### src/rtl/uart_time_tx.sv
`default_nettype none
// ============================================================================
// Module  : uart_time_tx
// Brief   : Snapshots four BCD timer digits and sends "MM:SS\r\n" as 8N1 serial.
// Rev     : 1.0  initial release
// ============================================================================
module uart_time_tx #(
  parameter int CLK_DIV = 2622,
  parameter int CNT_W   = 12
) (
  input  logic       MCLK,
  input  logic       RST_N,
  input  logic       SEND,
  input  logic [2:0] MIN_1,
  input  logic [3:0] MIN_0,
  input  logic [2:0] SEC_1,
  input  logic [3:0] SEC_0,
  input  logic       CTS,
  output logic       TX,
  output logic       BUSY,
  output logic       DONE
);

  typedef enum logic [2:0] {
    S_IDLE     = 3'd0,
    S_WAIT_CTS = 3'd1,
    S_START    = 3'd2,
    S_DATA     = 3'd3,
    S_STOP     = 3'd4
  } state_t;

  localparam logic [CNT_W-1:0] CNT_LAST = CNT_W'(CLK_DIV - 1);
  localparam logic [2:0]       LAST_BYTE = 3'd6;

  state_t           state_q;
  logic [CNT_W-1:0] cnt_q;
  logic [2:0]       bit_q;
  logic [2:0]       byte_idx_q;
  logic [13:0]      snap_q;
  logic             tx_q;
  logic             busy_q;
  logic             done_q;
  logic [7:0]       tx_byte;
  logic             bit_end;

  function automatic logic [7:0] digit_ascii(input logic [3:0] d);
    return (d > 4'd9) ? 8'h3F : {4'h3, d};
  endfunction

  // snap_q layout: {MIN_1[2:0], MIN_0[3:0], SEC_1[2:0], SEC_0[3:0]}
  always_comb begin
    tx_byte = 8'h0A;
    case (byte_idx_q)
      3'd0:    tx_byte = digit_ascii({1'b0, snap_q[13:11]});
      3'd1:    tx_byte = digit_ascii(snap_q[10:7]);
      3'd2:    tx_byte = 8'h3A;
      3'd3:    tx_byte = digit_ascii({1'b0, snap_q[6:4]});
      3'd4:    tx_byte = digit_ascii(snap_q[3:0]);
      3'd5:    tx_byte = 8'h0D;
      default: tx_byte = 8'h0A;
    endcase
  end

  assign bit_end = (cnt_q == CNT_LAST);

  always_ff @(posedge MCLK or negedge RST_N) begin
    if (!RST_N) begin
      state_q    <= S_IDLE;
      cnt_q      <= '0;
      bit_q      <= '0;
      byte_idx_q <= '0;
      snap_q     <= '0;
      tx_q       <= 1'b1;
      busy_q     <= 1'b0;
      done_q     <= 1'b0;
    end else begin
      done_q <= 1'b0;
      case (state_q)
        S_IDLE: begin
          tx_q <= 1'b1;
          if (SEND) begin
            snap_q     <= {MIN_1, MIN_0, SEC_1, SEC_0};
            byte_idx_q <= '0;
            busy_q     <= 1'b1;
            state_q    <= S_WAIT_CTS;
          end
        end
        S_WAIT_CTS: begin
          tx_q <= 1'b1;
          if (CTS) begin
            cnt_q   <= '0;
            tx_q    <= 1'b0;
            state_q <= S_START;
          end
        end
        S_START: begin
          if (bit_end) begin
            cnt_q   <= '0;
            bit_q   <= '0;
            tx_q    <= tx_byte[0];
            state_q <= S_DATA;
          end else begin
            cnt_q <= cnt_q + 1'b1;
          end
        end
        S_DATA: begin
          if (bit_end) begin
            cnt_q <= '0;
            if (bit_q == 3'd7) begin
              tx_q    <= 1'b1;
              state_q <= S_STOP;
            end else begin
              bit_q <= bit_q + 1'b1;
              tx_q  <= tx_byte[bit_q + 3'd1];
            end
          end else begin
            cnt_q <= cnt_q + 1'b1;
          end
        end
        S_STOP: begin
          tx_q <= 1'b1;
          if (bit_end) begin
            cnt_q <= '0;
            if (byte_idx_q == LAST_BYTE) begin
              busy_q     <= 1'b0;
              done_q     <= 1'b1;
              byte_idx_q <= '0;
              state_q    <= S_IDLE;
            end else begin
              byte_idx_q <= byte_idx_q + 1'b1;
              state_q    <= S_WAIT_CTS;
            end
          end else begin
            cnt_q <= cnt_q + 1'b1;
          end
        end
        default: begin
          tx_q    <= 1'b1;
          busy_q  <= 1'b0;
          state_q <= S_IDLE;
        end
      endcase
    end
  end

  assign TX   = tx_q;
  assign BUSY = busy_q;
  assign DONE = done_q;

endmodule
`default_nettype wire

### config.mk
export PLATFORM = ihp-sg13g2
export DESIGN_NAME = uart_time_tx
export DESIGN_NICKNAME = d
export VERILOG_FILES = /design/src/rtl/uart_time_tx.sv
export SDC_FILE = /design/constraint.sdc
export NUM_CORES = 1
export LEC_CHECK = 0
export ABC_AREA = 0
export ABC_CLOCK_PERIOD_IN_PS = 2750
export BUFFER_PORTS_ARGS = -buffer_cell sg13g2_buf_2
export CAP_MARGIN = 20
export CELL_PAD_IN_SITES_DETAIL_PLACEMENT = 1
export CELL_PAD_IN_SITES_GLOBAL_PLACEMENT = 2
export CORE_AREA = 24 24 148 102
export CTS_CLUSTER_SIZE = 7
export DETAILED_ROUTE_END_ITERATION = 12
export DIE_AREA = 0 0 172 126
export PLACE_DENSITY_LB_ADDON = 0.1
export SYNTH_ARGS = -nofsm -noshare
export SYNTH_HDL_FRONTEND = slang
export SYNTH_SLANG_ARGS = --single-unit
### constraint.sdc
create_clock -name MCLK -period 2.75 [get_ports MCLK]
set_clock_uncertainty 0.05 [all_clocks]
set_input_delay 0.4125 -clock MCLK [delete_from_list [all_inputs] [get_ports MCLK]]
set_output_delay 0.4125 -clock MCLK [all_outputs]
set_load 0.1 [all_outputs]
==> flow_metrics.tcl, run 1 <==
set metrics [dict create \
    gr-total-overflow 0 \
    required_ps 2810 \
    rsz0062_at_grt "no" \
    postLayoutCellArea_um2 4117 \
    drive_gt1_share_pct 12.69 \
    worst_pin_slew_ps 361.8 \
    initial_utilization_pct 42.19 \
    cts_hold_buf 0 \
    synthFlopType "dfrbpq_1" \
    p_leak_nw 293.2 \
    start_kind "flip-flop" \
    drc 0 \
    yosysTopAreaCellShare_pct 49.62 \
    crit_fanout 8 \
    fanout_violations 0 \
    port_buffers 20 \
    io_pins 21 \
    hold_depth 2 \
    synth_fp_nets 249 \
    critPathTopFamily "simple AND/OR/NAND/NOR gates" \
    gp_congestion 0.4679 \
    die_h_um 126 \
    layout_min_cycle_time_ps 1626 \
    diodes 0 \
    cp-end-kind "flip-flop" \
    numClockSinks 38 \
    dieArea_um2 21670 \
    post_cts.repair.setup_buffers 0 \
    synth_cell_type_count 26 \
    grt_max_degree 9 \
    worstPathArrival_ps 1680 \
    dp_hpwl_um 5532 \
    ir_drop_uv 3475 \
    ctsResizeCount 0 \
    grtUsageTotal_pct 4.774 \
    synth.avg_cell_area_um2 16.24 \
    placedInstanceArea_um2 3975 \
    drtIter0Drc 86 \
    avgViaCountPerCell 6.280 \
    p_per_area_nw_per_um2 333.3 \
    first_global_vias 1923 \
    ant_nets 0 \
    clkTransAtPathRegs_ps 40 \
    root_buffer "buf_4" \
    dr.pass1.iters 4 \
    tapCellCount 0 \
    synth.area.top_cells "dfrbpq_1, mux2_1, o21ai_1" \
    clk_path_buf_depth 2 \
    synth_top_cell_by_area "dfrbpq_1" \
    setup_tns_ps 0 \
    antenna_found_initial 0 \
    reg2reg_depth 7 \
    synth_seq_cells 38 \
    crit_chain "and2_2 > nand4_1 > nor2_2 > buf_1 > and2_1 > nand3_1 > a22oi_1" \
    rows 19 \
    clk_latency_ps 230 \
    yosys_warnings 1 \
    cp_slowest_cell "nand4_1" \
    path_depth 7 \
    slew_violations 0 \
    ys_seq_area_share_pct 49.62 \
    path_buf_inv 1 \
    cts_tree "done" \
    whs_ps 262.5 \
    outcome "finished clean" \
    num_vias 1683 \
    nets 286 \
    netlist_area_um2 3752 \
    routedWlPerCell_um 26.54 \
    drt-total-wl_um 7114 \
    hold_class "reg -> reg" \
    path_class "reg -> reg" \
    yosys.cell_count.top_type "dfrbpq_1" \
    hold_viol_final 0 \
    synthTopCellsByCount "dfrbpq_1, nor2_1, o21ai_1" \
    utilization_pct 46.29 \
    fin_crit_sh_pct 59.11 \
    setup-violations-final 0 \
    core-area_um2 8894 \
    syn_to_final_growth_pct 9.719 \
    fmax_mhz 615.2 \
    drv_cap 0 \
    grt_pass1_wl_um 11580 \
    netlist_instances 231 \
    slew_headroom_pct 85.57 \
    max_stage_delay_ps 330 \
    cts_buffers 9 \
    dieWidth_um 172 \
    htreeDepth 3 \
]
-- metal layers --
| layer | share of wire (%) | vias up | wire length, um | global-route usage, % |
|---|---|---|---|---|
| Metal1 | - | 900 | - | - |
| Metal3 | 53 | 9 | 3782 | 9.262 |
| Metal4 | 0.59 | 0 | 42 | 0 |
| Metal5 | 0 | - | 0 | 0 |
| Metal2 | 46 | 774 | 3289 | 9.847 |
-- sequential cells by signal, indices dropped and copies added (netlist names) --
| signal | cells |
|---|---|
| TX | 1 |
| BUSY | 1 |
| cnt_q | 12 |
| DONE | 1 |
| state_q | 3 |
| byte_idx_q | 3 |
| snap_q | 14 |
| bit_q | 3 |
-- power by group --
part	internal, mW	switching, mW
Combinational	0.0916	0.0945
Clock	0.122	0.131
Sequential	0.875	0.0575
-- stage by stage --
stage / setup WS, ps / cells / power (mW)
floorplan: 1406 / 231 / 1.064
global placement: 1190 / 257 / 1.125
detailed placement: 1178 / 257 / 1.128
CTS: 1149 / 268 / 1.382
global route: 1024 / 268 / 1.435
finish: 1125 / 268 / 1.372
-- cells by family after synthesis --
family                    Yosys count  share of synthesized area [%]
muxes                              15                          7.254
xor gates and xnor gates           12                          4.642
AOI/OAI and AO/OA                  47                          12.52
buffers and inverters              24                          4.014
and+or+nand+nor                    95                          21.95
DFF                                38                          49.62
-- worst min-delay path: cells and delay by family (launching register included) --
family,cells,cell delay (ps)
simple gates,1,40
flops,1,190
compound gates,1,40
-- cell type report --
type / instances / area, um^2
clock inverters: 2 / 10.89
repair buffers: 36 / 297.6
multi-input cells: 169 / 1740
clock buffers: 9 / 130.6
fillers: 613 / 4777
flip-flops and latches: 38 / 1862
inverters: 14 / 76.20
-- worst paths after layout --
kind	endpoint	start	slack, ps
min	BUSY$_DFFE_PN0P_	BUSY$_DFFE_PN0P_	260
max reg2reg	bit_q[2]$_DFFE_PN0P_	cnt_q[0]$_DFFE_PN0P_	1120
max in group asynchronous	cnt_q[1]$_DFFE_PN0P_	RST_N	1750
min in group asynchronous	snap_q[8]$_DFFE_PN0P_	RST_N	360
max	bit_q[2]$_DFFE_PN0P_	cnt_q[0]$_DFFE_PN0P_	1120
min reg2reg	BUSY$_DFFE_PN0P_	BUSY$_DFFE_PN0P_	260
-- layout by cell type, fill, tap and decap left out, types with 2 or more instances in the layout --
master	count
a21o_1	3
a21oi_1	13
a221oi_1	4
a22oi_1	6
and2_1	6
buf_1	16
buf_2	20
buf_4	9
dfrbpq_1	38
inv_1	16
mux2_1	15
nand2_1	18
nand2b_1	3
nand3_1	12
nand4_1	10
nor2_1	26
nor2_2	2
nor2b_1	5
nor3_1	4
o21ai_1	21
or2_1	5
xnor2_1	3
xor2_1	9
Note: power is estimated with default switching activity, not from simulation.
==> inputs of run 2 (changes only) <==
--- a/config.mk
+++ b/config.mk
@@ -6,15 +6,15 @@
 export NUM_CORES = 1
 export LEC_CHECK = 0
 export ABC_AREA = 0
-export ABC_CLOCK_PERIOD_IN_PS = 2750
+export ABC_CLOCK_PERIOD_IN_PS = 1300
 export BUFFER_PORTS_ARGS = -buffer_cell sg13g2_buf_2
 export CAP_MARGIN = 20
 export CELL_PAD_IN_SITES_DETAIL_PLACEMENT = 1
 export CELL_PAD_IN_SITES_GLOBAL_PLACEMENT = 2
-export CORE_AREA = 24 24 148 102
+export CORE_AREA = 24 24 159 109
 export CTS_CLUSTER_SIZE = 7
 export DETAILED_ROUTE_END_ITERATION = 12
-export DIE_AREA = 0 0 172 126
+export DIE_AREA = 0 0 183 133
 export PLACE_DENSITY_LB_ADDON = 0.1
 export SYNTH_ARGS = -nofsm -noshare
 export SYNTH_HDL_FRONTEND = slang
==> constraint.sdc (replaced) <==
create_clock -name MCLK -period 1.3 [get_ports MCLK]
set_clock_uncertainty 0.05 [all_clocks]
set_input_delay 0.195 -clock MCLK [delete_from_list [all_inputs] [get_ports MCLK]]
set_output_delay 0.195 -clock MCLK [all_outputs]
set_load 0.1 [all_outputs]
==> run 2 against run 1 <==
Against the previous run:
- cell count grew 11%
- maximum frequency grew 32%
- power grew 120%
- count of clock-buffer cells in the layout grew 5
- highest routed layer unchanged
- largest cell class unchanged
- combinational power grew to 2.6 times the previous value
- global-route usage shrank 0.12 points
- critical path depth is the same
==> flow_metrics.tcl, run 2 (synthesis results as in run 1) <==
set metrics [dict create \
    placedInstanceArea_um2 4153 \
    cts_buffers 9 \
    regMostFlops "snap_q" \
    dr.pass1.iters 4 \
    p_per_area_nw_per_um2 687.9 \
    syn_to_final_growth_pct 17.17 \
    r2r_start "cnt_q[2]$_DFFE_PN0P_" \
    drt-total-wl_um 7922 \
    htreeDepth 3 \
    p_leak_nw 383.4 \
    tapCellCount 0 \
    num_vias 1755 \
    fanout_violations 0 \
    dp_hpwl_um 6232 \
    dieWidth_um 183 \
    min_from "MIN_1[0]" \
    nets 310 \
    core-area_um2 10710 \
    cp-startpoint "cnt_q[2]$_DFFE_PN0P_" \
    setup-violations-final 0 \
    clk_path_buf_depth 2 \
    largest_reg_flops 14 \
    dieArea_um2 24340 \
    layout_min_cycle_time_ps 1228 \
    ir_drop_uv 9745 \
    first_global_vias 2016 \
    final_common_cell "dfrbpq_1" \
    required_ps 1360 \
    drv_cap 0 \
    outcome "finished clean" \
    fmax_mhz 814.1 \
    ant_nets 0 \
    mostFrequentLayoutCells "dfrbpq_1, buf_1, buf_2" \
    hold_class "in -> reg" \
    rows 21 \
    clkTransAtPathRegs_ps 40 \
    rr_endpoint "bit_q[2]$_DFFE_PN0P_" \
    slew_headroom_pct 90.43 \
    grt_max_degree 9 \
    drc 0 \
    initial_utilization_pct 35.04 \
    setup_tns_ps 0 \
    grtUsageTotal_pct 4.657 \
    io_pins 21 \
    port_buffers 20 \
    diodes 0 \
    path_class "reg -> reg" \
    grt_pass1_wl_um 12460 \
    drtIter0Drc 66 \
    gp_congestion 0.4925 \
    routedWlPerCell_um 26.67 \
    worstPathArrival_ps 1290 \
    rrSetupSlack_ps 70 \
    start_kind "flip-flop" \
    postLayoutCellArea_um2 4396 \
    reg2reg_depth 7 \
    cts_tree "done" \
    largestRegisters "snap_q: 14 flops, cnt_q: 12 flops" \
    antenna_found_initial 0 \
    slew_violations 0 \
    crit_fanout 5 \
    root_buffer "buf_4" \
    min_to "snap_q[11]$_DFFE_PN0P_" \
    die_h_um 133 \
    fin_crit_sh_pct 94.49 \
    worst_pin_slew_ps 240.0 \
    avgViaCountPerCell 5.909 \
    gr-total-overflow 0 \
    cp-end-kind "flip-flop" \
    clk_latency_ps 240 \
    hold_viol_final 0 \
    whs_ps 74.81 \
    hold_depth 3 \
    numClockSinks 38 \
    drive_gt1_share_pct 17.17 \
    cts_hold_buf 0 \
]
==> run 2: layer usage <==
metal | global-route usage (%) | share of wire (%) | up-vias | routed length (um)
Metal5 | 0 | 0 | - | 0
Metal3 | 9.389 | 56 | 9 | 4438
Metal1 | - | - | 959 | -
Metal2 | 9.135 | 43 | 787 | 3434
Metal4 | 0 | 0.63 | 0 | 50
==> run 2: worst max-delay path: stages, from the launching register on <==
cell,delay (ps)
dfrbpq_1,190
and2_2,120
nand4_1,140
buf_2,140
nor2_2,100
and2_2,170
nand3_1,110
a22oi_1,90
==> run 2: repair_timing <==
| item | in CTS | in global routing |
|---|---|---|
| resized for setup | 0 | 10 |
| pin swaps | 1 | 6 |
| setup endpoints to repair | 1 | 20 |
| setup buffers | 0 | 4 |
==> run 2: layout make-up <==
| class | count | area (um^2) |
|---|---|---|
| fill | 791 | 6310 |
| clock buffer | 14 | 166.9 |
| inverter | 14 | 76.20 |
| multi-input combinational | 169 | 1762 |
| timing repair buffer | 60 | 515.3 |
| sequential | 38 | 1865 |
| clock inverter | 2 | 10.89 |
==> run 2: worst max path at each step <==
stage                                      endpoint  slack, ps
final                          bit_q[2]$_DFFE_PN0P_         70
after global routing          cnt_q[11]$_DFFE_PN0P_        -10
after CTS                 byte_idx_q[1]$_DFFE_PN0P_         10
after detailed placement      cnt_q[11]$_DFFE_PN0P_         20
after global placement         cnt_q[5]$_DFFE_PN0P_         30
after floorplan               cnt_q[11]$_DFFE_PN0P_          4
==> run 2: report_power, final <==
group          switching (mW)  internal (mW)  total (mW)
Clock                   0.298          0.301       0.599
Sequential             0.0952           1.85        1.95
Combinational           0.248          0.227       0.475
Total                   0.641           2.38        3.02
==> run 2: stage by stage <==
step           power [mW]  setup slack (ps)  std cells  utilization, %
2_1_floorplan       2.255             3.893        231               -
3_3_place_gp        2.419             27.67        277           38.79
3_5_place_dp        2.425             16.10        277           38.79
4_1_cts             3.036             9.893        293           40.45
5_1_grt             3.186            -9.587        297           41.06
6_report            3.024             71.64        297           41.06
==> inputs of run 3 (changes only) <==
--- a/config.mk
+++ b/config.mk
@@ -6,15 +6,15 @@
 export NUM_CORES = 1
 export LEC_CHECK = 0
 export ABC_AREA = 0
-export ABC_CLOCK_PERIOD_IN_PS = 1300
+export ABC_CLOCK_PERIOD_IN_PS = 1500
 export BUFFER_PORTS_ARGS = -buffer_cell sg13g2_buf_2
 export CAP_MARGIN = 20
 export CELL_PAD_IN_SITES_DETAIL_PLACEMENT = 1
 export CELL_PAD_IN_SITES_GLOBAL_PLACEMENT = 2
-export CORE_AREA = 24 24 159 109
+export CORE_AREA = 24 24 105 140
 export CTS_CLUSTER_SIZE = 7
 export DETAILED_ROUTE_END_ITERATION = 12
-export DIE_AREA = 0 0 183 133
+export DIE_AREA = 0 0 129 164
 export PLACE_DENSITY_LB_ADDON = 0.1
 export SYNTH_ARGS = -nofsm -noshare
 export SYNTH_HDL_FRONTEND = slang
==> constraint.sdc (replaced) <==
create_clock -name MCLK -period 1.5 [get_ports MCLK]
set_clock_uncertainty 0.05 [all_clocks]
set_input_delay 0.225 -clock MCLK [delete_from_list [all_inputs] [get_ports MCLK]]
set_output_delay 0.225 -clock MCLK [all_outputs]
set_load 0.1 [all_outputs]
==> run 3 against run 2 <==
Against the previous run:
- flip-flop and latch count did not move
- die area down 13%
- power down 17%
- non-clock buffer count shrank 12
- cell area down 4.2%
- sequential power decreased by 13%
- global-route usage up 0.40 points
- via count is 3.6% lower
- maximum frequency fell by 13%
- first-iteration DRC count grew 39%
- sequential share of layout area up 1.8 points
- largest power group unchanged
==> flow_metrics.tcl, run 3 (synthesis results as in run 1) <==
set metrics [dict create \
    gp_congestion 0.4755 \
    first_global_vias 1813 \
    setup-violations-final 0 \
    gr-total-overflow 0 \
    crit_chain "and2_2 > nand4_1 > buf_1 > nor4_2 > nand4_1 > xor2_1 > nor2_2" \
    reg2reg_depth 7 \
    use_metal2_pct 14.22 \
    grt_pass1_wl_um 11580 \
    largestRegisters "snap_q: 14 flops, cnt_q: 12 flops" \
    worstPathArrival_ps 1470 \
    clk_path_buf_depth 2 \
    hold_class "in -> reg" \
    cp_slowest_cell "nor4_2" \
    postLayoutCellArea_um2 4211 \
    p_per_area_nw_per_um2 598.1 \
    crit_fanout 5 \
    max_stage_delay_ps 260 \
    drive_gt1_share_pct 13.57 \
    drc 0 \
    cts_tree "done" \
    p_leak_nw 300.0 \
    port_buffers 20 \
    final_common_cell "dfrbpq_1" \
    cts_buffers 9 \
    numClockSinks 38 \
    slew_headroom_pct 90.30 \
    drt-total-wl_um 7207 \
    r2r_start "cnt_q[2]$_DFFE_PN0P_" \
    setup_tns_ps 0 \
    routedWlPerCell_um 25.74 \
    fanout_violations 0 \
    rrSetupSlack_ps 90 \
    layout_min_cycle_time_ps 1410 \
    cp-end-kind "flip-flop" \
    ant_nets 0 \
    diodes 0 \
    path_class "reg -> reg" \
    min_from "MIN_1[0]" \
    ctsResizeCount 0 \
    dp_hpwl_um 5661 \
    dieWidth_um 129 \
    dieArea_um2 21160 \
    hold_viol_final 0 \
    regMostFlops "snap_q" \
    drv_cap 0 \
    grtUsageTotal_pct 5.061 \
    drtIter0Drc 92 \
    antenna_found_initial 0 \
    ir_drop_uv 3600 \
    largest_reg_flops 14 \
    grtUsagemetal3_pct 6.783 \
    root_buffer "buf_4" \
    mostFrequentLayoutCells "dfrbpq_1, nor2_1, buf_2, buf_1, o21ai_1" \
    core-area_um2 9145 \
    grt_use_metal4_pct 0.08848 \
    tapCellCount 0 \
    fin_crit_sh_pct 93.99 \
    placedInstanceArea_um2 4037 \
    die_h_um 164 \
    outcome "finished clean" \
    fmax_mhz 709.3 \
    cts_hold_buf 0 \
    rr_endpoint "cnt_q[11]$_DFFE_PN0P_" \
    slew_violations 0 \
    avgViaCountPerCell 6.039 \
    dr.pass1.iters 4 \
    initial_utilization_pct 41.03 \
    utilization_pct 46.05 \
    num_vias 1691 \
    worst_pin_slew_ps 243.2 \
    top_usage_layer "Metal2" \
    clkTransAtPathRegs_ps 40 \
    syn_to_final_growth_pct 12.23 \
    hold_depth 3 \
    htreeDepth 3 \
    rows 30 \
    crit_top_cell "nand4_1" \
    nets 298 \
    io_pins 21 \
    min_to "snap_q[11]$_DFFE_PN0P_" \
    clk_latency_ps 230 \
    start_kind "flip-flop" \
    grt_max_degree 9 \
    required_ps 1560 \
]
==> run 3: cell types whose count changed in the layout (fill, tap and decap cells not counted), moves of 2 or more <==
cell	before	now
buf_2	27	24
a21oi_2	3	0
dfrbpq_2	2	0
dfrbpq_1	36	38
a21oi_1	10	13
buf_1	35	24
buf_4	11	9
==> run 3: metrics by stage <==
| step | hold WS [ps] | power [mW] | worst slack [ps] | std cells |
|---|---|---|---|---|
| floorplan | 231.2 | 1.951 | 156.1 | 231 |
| global placement | 250.1 | 2.067 | 140.9 | 265 |
| detailed placement | 246.6 | 2.078 | 119.7 | 265 |
| CTS | 107.7 | 2.542 | 56.09 | 276 |
| global route | 93.77 | 2.645 | -5.727 | 280 |
| finish | 111.9 | 2.519 | 90.15 | 280 |
==> run 3: report_power, final <==
group          internal (mW)  switching, mW  total, mW
Sequential              1.61         0.0928       1.70
Clock                  0.224          0.238      0.462
Combinational          0.175          0.184      0.358
Total                   2.00          0.515       2.52
==> run 3: repair_timing <==
action / CTS / global route
endpoints found under the setup margin: 0 / 7
endpoints found under the hold margin: 0 / 0
setup buffers: 0 / 4
==> run 3: worst max-delay path by stage <==
stage / start / to / slack (ps) / cells after the start
2_1_floorplan: cnt_q[0]$_DFFE_PN0P_ / cnt_q[11]$_DFFE_PN0P_ / 160 / 6
3_3_place_gp: cnt_q[2]$_DFFE_PN0P_ / cnt_q[10]$_DFFE_PN0P_ / 140 / 7
3_5_place_dp: cnt_q[2]$_DFFE_PN0P_ / cnt_q[10]$_DFFE_PN0P_ / 120 / 7
4_1_cts: cnt_q[2]$_DFFE_PN0P_ / cnt_q[11]$_DFFE_PN0P_ / 60 / 7
5_1_grt: cnt_q[2]$_DFFE_PN0P_ / cnt_q[11]$_DFFE_PN0P_ / -6 / 7
6_report: cnt_q[2]$_DFFE_PN0P_ / cnt_q[11]$_DFFE_PN0P_ / 90 / 7
==> run 3: final cells by class <==
class / instances / area [um^2]
timing repair buffer: 48 / 391.9
fill: 641 / 4933
sequential: 38 / 1862
clock inverter: 2 / 10.89
inverter: 14 / 76.20
clock buffer: 9 / 130.6
multi-input combinational: 169 / 1740
==> run 3: metal layers <==
metal / up-vias / wire length, um
Metal5: - / 0
Metal4: 0 / 90
Metal3: 16 / 2742
Metal2: 746 / 4373
Metal1: 929 / -
==> run 3: worst max-delay path, delay by kind of cell, from the launching register on <==
family                 cells  cell delay [ps]
AND/OR/NAND/NOR            5              750
flip-flops                 1              200
XOR/XNOR                   1              150
buffers and inverters      1              140
